`config.mk`:
```
export PLATFORM = asap7
export DESIGN_NAME = uart_tx_arbiter_flat
export DESIGN_NICKNAME = d
export VERILOG_FILES = /design/src/rtl/uart_tx_arbiter_pkg.sv /design/src/rtl/uart_tx_arbiter_if.sv /design/src/rtl/uart_tx_arbiter_rr_picker.sv /design/src/rtl/uart_tx_arbiter.sv /design/src/flat_wrapper.sv
export SDC_FILE = /design/constraint.sdc
export NUM_CORES = 1
export LEC_CHECK = 0
export BUFFER_PORTS_ARGS = -buffer_cell BUFx2_ASAP7_75t_R
export CAP_MARGIN = 20
export CORE_MARGIN = 0.5
export CORE_UTILIZATION = 35
export CORNER = BC
export DETAILED_ROUTE_END_ITERATION = 10
export PLACE_DENSITY = 0.65
export SLEW_MARGIN = 30
export SYNTH_ARGS = -nofsm -noshare
export SYNTH_HDL_FRONTEND = slang
export SYNTH_SLANG_ARGS = --single-unit
```
`constraint.sdc`:
```
# times in ps, capacitances in fF
create_clock -name clk -period 410 [get_ports clk]
set_clock_uncertainty 15 [all_clocks]
set_input_delay 0 -clock clk [delete_from_list [all_inputs] [get_ports clk]]
set_output_delay 0 -clock clk [all_outputs]
set_load 1 [all_outputs]
```
`src/rtl/uart_tx_arbiter_pkg.sv`:
```
// Shared constants and FSM encoding for the UART transmitter arbiter.
package uart_arb_pkg;

  localparam int DEF_N_REQ        = 4;
  localparam int DEF_BUSY_TIMEOUT = 16;
  localparam int BYTE_W           = 8;

  typedef enum logic [1:0] {
    IDLE      = 2'd0,
    LAUNCH    = 2'd1,
    WAIT_BUSY = 2'd2,
    WAIT_DONE = 2'd3
  } arb_state_e;

endpackage

```
`src/rtl/uart_tx_arbiter_if.sv`:
```
// Requester and transmitter handshake bundle; master is the arbiter side.
interface uart_tx_arbiter_if
  import uart_arb_pkg::*;
#(
  parameter int N_REQ = DEF_N_REQ
);

  logic [N_REQ-1:0]        req_valid;
  logic [BYTE_W*N_REQ-1:0] req_data;
  logic [N_REQ-1:0]        req_last;
  logic [N_REQ-1:0]        req_ready;
  logic [BYTE_W-1:0]       tx_data;
  logic                    tx_data_valid;
  logic                    tx_busy;

  modport master (
    input  req_valid, req_data, req_last, tx_busy,
    output req_ready, tx_data, tx_data_valid
  );

  modport slave (
    output req_valid, req_data, req_last, tx_busy,
    input  req_ready, tx_data, tx_data_valid
  );

endinterface

```
`src/rtl/uart_tx_arbiter_rr_picker.sv`:
```
// Combinational round-robin picker: first set request after ptr, with wrap.
module rr_picker #(
  parameter  int N   = 4,
  localparam int IDW = $clog2(N)
) (
  input  logic [N-1:0]   req,
  input  logic [IDW-1:0] ptr,
  output logic [IDW-1:0] idx,
  output logic           found
);

  int pos;

  // Scan farthest offset first so the nearest request after ptr wins.
  always_comb begin
    idx   = '0;
    found = 1'b0;
    pos   = 0;
    for (int i = N; i >= 1; i--) begin
      pos = (int'(ptr) + i) % N;
      if (req[IDW'(pos)]) begin
        idx   = IDW'(pos);
        found = 1'b1;
      end
    end
  end

endmodule

```
`src/rtl/uart_tx_arbiter.sv`:
```
// Round-robin arbiter sharing one UART transmitter between N_REQ producers.
// Define UART_ARB_LOCK_EN to hold the grant until a req_last byte is accepted.
module uart_tx_arbiter
  import uart_arb_pkg::*;
#(
  parameter  int N_REQ        = DEF_N_REQ,
  parameter  int BUSY_TIMEOUT = DEF_BUSY_TIMEOUT,
  localparam int IDW          = $clog2(N_REQ)
) (
  input  logic                clk,
  input  logic                rst_n,
  uart_tx_arbiter_if.master   bus,
  output logic [IDW-1:0]      grant_id,
  output logic                arb_busy,
  output logic                err_timeout
);

  localparam int CNT_W = $clog2(BUSY_TIMEOUT + 1);

  arb_state_e        state_q, state_d;
  logic [BYTE_W-1:0] tx_data_q, tx_data_d;
  logic              tx_valid_q, tx_valid_d;
  logic              err_q, err_d;
  logic [IDW-1:0]    grant_q, grant_d;
  logic [IDW-1:0]    ptr_q, ptr_d;
  logic [CNT_W-1:0]  cnt_q, cnt_d;

  logic [N_REQ-1:0]  req_mask;
  logic [IDW-1:0]    win_idx;
  logic              win_found;
  logic [BYTE_W-1:0] win_byte;

`ifdef UART_ARB_LOCK_EN
  logic lock_q, lock_d;

  // A locked message only lets its own requester compete.
  always_comb begin
    req_mask = bus.req_valid;
    if (lock_q) begin
      req_mask          = '0;
      req_mask[grant_q] = bus.req_valid[grant_q];
    end
  end
`else
  logic unused_last;
  assign unused_last = ^bus.req_last;
  assign req_mask    = bus.req_valid;
`endif

  rr_picker #(.N(N_REQ)) u_picker (
    .req   (req_mask),
    .ptr   (ptr_q),
    .idx   (win_idx),
    .found (win_found)
  );

  always_comb begin
    win_byte = '0;
    for (int i = 0; i < N_REQ; i++) begin
      if (IDW'(i) == win_idx) win_byte = bus.req_data[i*BYTE_W +: BYTE_W];
    end
  end

  always_comb begin
    bus.req_ready = '0;
    if (state_q == IDLE && win_found) bus.req_ready[win_idx] = 1'b1;
  end

  always_comb begin
    state_d    = state_q;
    tx_data_d  = tx_data_q;
    tx_valid_d = 1'b0;
    err_d      = 1'b0;
    grant_d    = grant_q;
    ptr_d      = ptr_q;
    cnt_d      = cnt_q;
`ifdef UART_ARB_LOCK_EN
    lock_d     = lock_q;
`endif
    case (state_q)
      IDLE: begin
        if (win_found) begin
          tx_data_d  = win_byte;
          grant_d    = win_idx;
          ptr_d      = win_idx;
          tx_valid_d = 1'b1;
          state_d    = LAUNCH;
`ifdef UART_ARB_LOCK_EN
          lock_d     = !bus.req_last[win_idx];
`endif
        end
      end
      LAUNCH: begin
        cnt_d   = '0;
        state_d = WAIT_BUSY;
      end
      WAIT_BUSY: begin
        if (bus.tx_busy) begin
          state_d = WAIT_DONE;
        end else if (cnt_q == CNT_W'(BUSY_TIMEOUT - 1)) begin
          // Transmitter never started: drop the byte rather than retry.
          err_d   = 1'b1;
          state_d = IDLE;
`ifdef UART_ARB_LOCK_EN
          lock_d  = 1'b0;
`endif
        end else begin
          cnt_d = cnt_q + 1'b1;
        end
      end
      WAIT_DONE: begin
        if (!bus.tx_busy) state_d = IDLE;
      end
      default: state_d = IDLE;
    endcase
  end

  always_ff @(posedge clk or negedge rst_n) begin
    if (!rst_n) begin
      state_q    <= IDLE;
      tx_data_q  <= '0;
      tx_valid_q <= 1'b0;
      err_q      <= 1'b0;
      grant_q    <= '0;
      ptr_q      <= IDW'(N_REQ - 1);
      cnt_q      <= '0;
`ifdef UART_ARB_LOCK_EN
      lock_q     <= 1'b0;
`endif
    end else begin
      state_q    <= state_d;
      tx_data_q  <= tx_data_d;
      tx_valid_q <= tx_valid_d;
      err_q      <= err_d;
      grant_q    <= grant_d;
      ptr_q      <= ptr_d;
      cnt_q      <= cnt_d;
`ifdef UART_ARB_LOCK_EN
      lock_q     <= lock_d;
`endif
    end
  end

  assign bus.tx_data       = tx_data_q;
  assign bus.tx_data_valid = tx_valid_q;
  assign grant_id          = grant_q;
  assign err_timeout       = err_q;
  assign arb_busy          = (state_q != IDLE);

endmodule
```
`src/flat_wrapper.sv`:
```
// flat-port wrapper written by rule: the top's interface ports become plain ports
module uart_tx_arbiter_flat import uart_arb_pkg::*;
#(
  parameter  int N_REQ        = DEF_N_REQ,
  parameter  int BUSY_TIMEOUT = DEF_BUSY_TIMEOUT,
  localparam int IDW          = $clog2(N_REQ)
)
  (clk, rst_n, grant_id, arb_busy, err_timeout, bus_req_valid, bus_req_data, bus_req_last, bus_tx_busy, bus_req_ready, bus_tx_data, bus_tx_data_valid);
  uart_tx_arbiter_if #(.N_REQ(N_REQ)) bus_i ();
  input  logic clk;
  input  logic rst_n;
  output logic [IDW-1:0] grant_id;
  output logic arb_busy;
  output logic err_timeout;
  input wire logic [$bits(bus_i.req_valid)-1:0] bus_req_valid;
  input wire logic [$bits(bus_i.req_data)-1:0] bus_req_data;
  input wire logic [$bits(bus_i.req_last)-1:0] bus_req_last;
  input wire logic [$bits(bus_i.tx_busy)-1:0] bus_tx_busy;
  output wire logic [$bits(bus_i.req_ready)-1:0] bus_req_ready;
  output wire logic [$bits(bus_i.tx_data)-1:0] bus_tx_data;
  output wire logic [$bits(bus_i.tx_data_valid)-1:0] bus_tx_data_valid;
  assign bus_i.req_valid = bus_req_valid;
  assign bus_i.req_data = bus_req_data;
  assign bus_i.req_last = bus_req_last;
  assign bus_i.tx_busy = bus_tx_busy;
  assign bus_req_ready = bus_i.req_ready;
  assign bus_tx_data = bus_i.tx_data;
  assign bus_tx_data_valid = bus_i.tx_data_valid;
  uart_tx_arbiter #(.N_REQ(N_REQ), .BUSY_TIMEOUT(BUSY_TIMEOUT)) u_core (.clk(clk), .rst_n(rst_n), .bus(bus_i), .grant_id(grant_id), .arb_busy(arb_busy), .err_timeout(err_timeout));
endmodule
```
==> run summary <==
CTS root buffer: BUFx2
# DRC: 0
Critical Path End Type: primary output
Worst setup SP type: flip-flop
Cts bufs inserted: 3
Max incr delay on CP: 67 ps
Top-count cell post-synth: INVx1
CP required: 395 ps
Final instance area: 30.08 um^2
Initial DRC Count: 35
Seq/Total Area, Yosys: 35.94%
Maximum clock rate: 3220 MHz
Via count: 1,896
Antenna cells: 0
Gr ovfl total: 0
CP max-delay cell: DFFASRHQNx1
Kind of cell adding the most delay to the critical path: simple AND/OR/NAND/NOR gates
R2r setup slk: 146 ps
Htree depth: 1
Core Region: 61.73 um^2
Post-synthesis cell area: 22.15 um^2
Worst path arrival time: 296 ps
Leakage power: 0.01546 uW
Crit Path Class: reg -> out
Unrepaired setup endpoints after global routing: false
Final Power: 510.1 uW
Setup TNS: 0 ps
Vias in the first global route: 1,865
Area of the multi-input gates: 12.10 um^2
Largest net degree at the start of global routing: 22
Total Die Area: 80.17 um^2
Top cells by count, synth: INVx1 (24), DFFASRHQNx1 (21), AND2x2 (18), AO21x1 (13), OA21x2 (12)
Vias per cell: 5.888
Number of I/O pins: 60
Post-DP HPWL: 363.2 um
Share of layout cells above drive strength 1: 51.89%
Crit path cell chain: NAND2x1 > AO21x1 > INVx1 > NAND2x1 > NOR2x1 > BUFx2
Worst-Margin Slew: 98.16 ps
Num rows: 29
GRT Overall Usage: 8.076%
Flops & latches, synth: 21
Min-Delay Path Class: in -> async
CP most frequent cell: NAND2x1
Post-Place Cell Area: 27.73 um^2
Sequential Area: 7.961 um^2
Crit share post-route: 75.74%
Peak supply drop: 3.568 mV
Slew Limit Headroom: 69.33%
Largest area contributor in the netlist: DFFASRHQNx1
Setup Buffers After CTS: 0
Final wirelength: 503 um
Worst-path fanout max: 16
First-pass GRT wire length: 829 um
Max Buffers Root-to-Sink: 2
Synth cell types: 30
Power per cell area: 16,960 nW/um^2
Clk pin slew, worst setup/hold paths: 26 ps
Routability Congestion: 0.5061
Final Hold Viols: 0
Die height: 8.954 um
Synth top area cells: DFFASRHQNx1 (36%), AND2x2 (7.1%), OA21x2 (5.5%), AND2x4 (5.3%), OA22x2 (5.3%)
Nets@finish: 308
Worst skew pair latency: 35 ps
Area Growth Syn to Fin: 35.81%
Number of filler cells placed in the layout: 353
PortBufs: 55
TritonCTS clock tree: built
Pre-Repair DR Iteration Count: 3
Synth warn: 1
Minimum clock period: 310.5 ps
Syn Area/Cell: 0.1326 um^2
Post-Syn Instances: 167
Clock sinks: 21
# Max-Cap Violations: 0
Max Transition Viols Final: 0
Outcome: complete, no violations
Most used DFF post-synth: DFFASRHQNx1
Initial Util: 35.88%
Post-synth ARST share: 100.0%
Bufs and invs on worst path: 2
Final Setup Violations: 0
Die W: 8.954 um
Antenna Violating Nets Remaining: 0
Avg WL per Cell: 1.562 um
Top-area cell type share of the netlist area: 35.94%
## routing by layer
layer / up-vias / GRT usage [%] / part of all wire (%) / routed length (um)
M7: - / 0 / 0 / 0
M6: 0 / 0 / 0 / 0
M5: 0 / 1.481 / 1.8 / 9
M4: 26 / 1.944 / 11 / 54
M3: 104 / 16.93 / 50 / 254
M2: 1015 / 18.62 / 37 / 185
M1: 751 / - / - / -
## worst reg2reg max path: cells and delay by family, from the launching register on
| kind | cells | stage delay, ps |
|---|---|---|
| flip-flops | 1 | 67 |
| AO/OA/AOI/OAI | 2 | 53 |
| buffers and inverters | 1 | 56 |
| AND/OR/NAND/NOR | 2 | 68 |
## report_power, final
part	switching [uW]	total (uW)	internal [uW]
Clock	24.4	50.9	26.5
Combinational	143	306	164
Sequential	32.0	153	121
## worst paths after layout
path,start,endpoint,cells after the start
worst max-delay path,u_core.state_q[1]$_DFFE_PN0P_,bus_req_ready[3],6
worst max register to register,u_core.state_q[1]$_DFFE_PN0P_,u_core.grant_id[1]$_DFFE_PN0P_,5
worst min-delay path,rst_n,u_core.bus.tx_data[1]$_DFFE_PN0P_,5
max in group asynchronous,rst_n,u_core.ptr_q[1]$_DFFE_PN1P_,5
min in group clk,bus_req_valid[0],u_core.ptr_q[0]$_DFFE_PN1P_,4
worst min register to register,u_core.grant_id[1]$_DFFE_PN0P_,u_core.grant_id[1]$_DFFE_PN0P_,1
## flip-flops by register name, indices dropped and copies added, names as in the netlist
signal and cells:
u_core.bus.tx_data 8, u_core.cnt_q 5, u_core.grant_id 2, u_core.ptr_q 2, u_core.state_q 2, u_core.bus.tx_data_valid 1, u_core.err_timeout 1
## metrics by stage
step	utilization [%]	hold slack (ps)	instances	worst slack (ps)
6_report	48.72	0.7990	322	99.48
5_1_grt	48.72	0.3153	322	83.16
4_1_cts	48.72	0.9919	322	98.08
3_5_place_dp	44.92	-3.876	292	140.8
3_3_place_gp	44.92	-3.815	292	141.7
2_1_floorplan	-	-40.79	187	214.6
## what timing repair did
action	4_1_cts	5_1_grt
gates resized for setup	0	0
endpoints found under the hold margin	37	0
hold buffers	26	0
## final cells by class
class	count	share of cell area, %
multi-input cells	113	40.23
flip-flops and latches	21	26.47
repair buffers	81	19.63
well taps	58	5.623
inverters	24	3.490
tie cells	21	3.054
clock buffers	4	1.503
## cells in the final DEF (no fill, tap or decap), types with 2 or more instances in the layout
master       instances
AND2x2              18
NAND2x1              5
OR2x2                3
OA22x2               8
AND3x1               5
AOI21x1              3
AO21x1              13
DFFASRHQNx1         21
AO32x1               8
AND2x4               8
OA21x2              12
AOI211x1             2
OR5x1                2
TIEHIx1             21
OR3x1                5
BUFx2               84
INVx1               24
NOR2x1               7
OAI21x1              6
OR4x1                2
## kinds of logic after synthesis
kind of cell / share of synthesized area (%)
simple gates: 26.00
compound gates: 28.64
buf+inv: 9.217
flops: 35.94
other cells: 0.1975
Power figures use the tool's default switching activity.
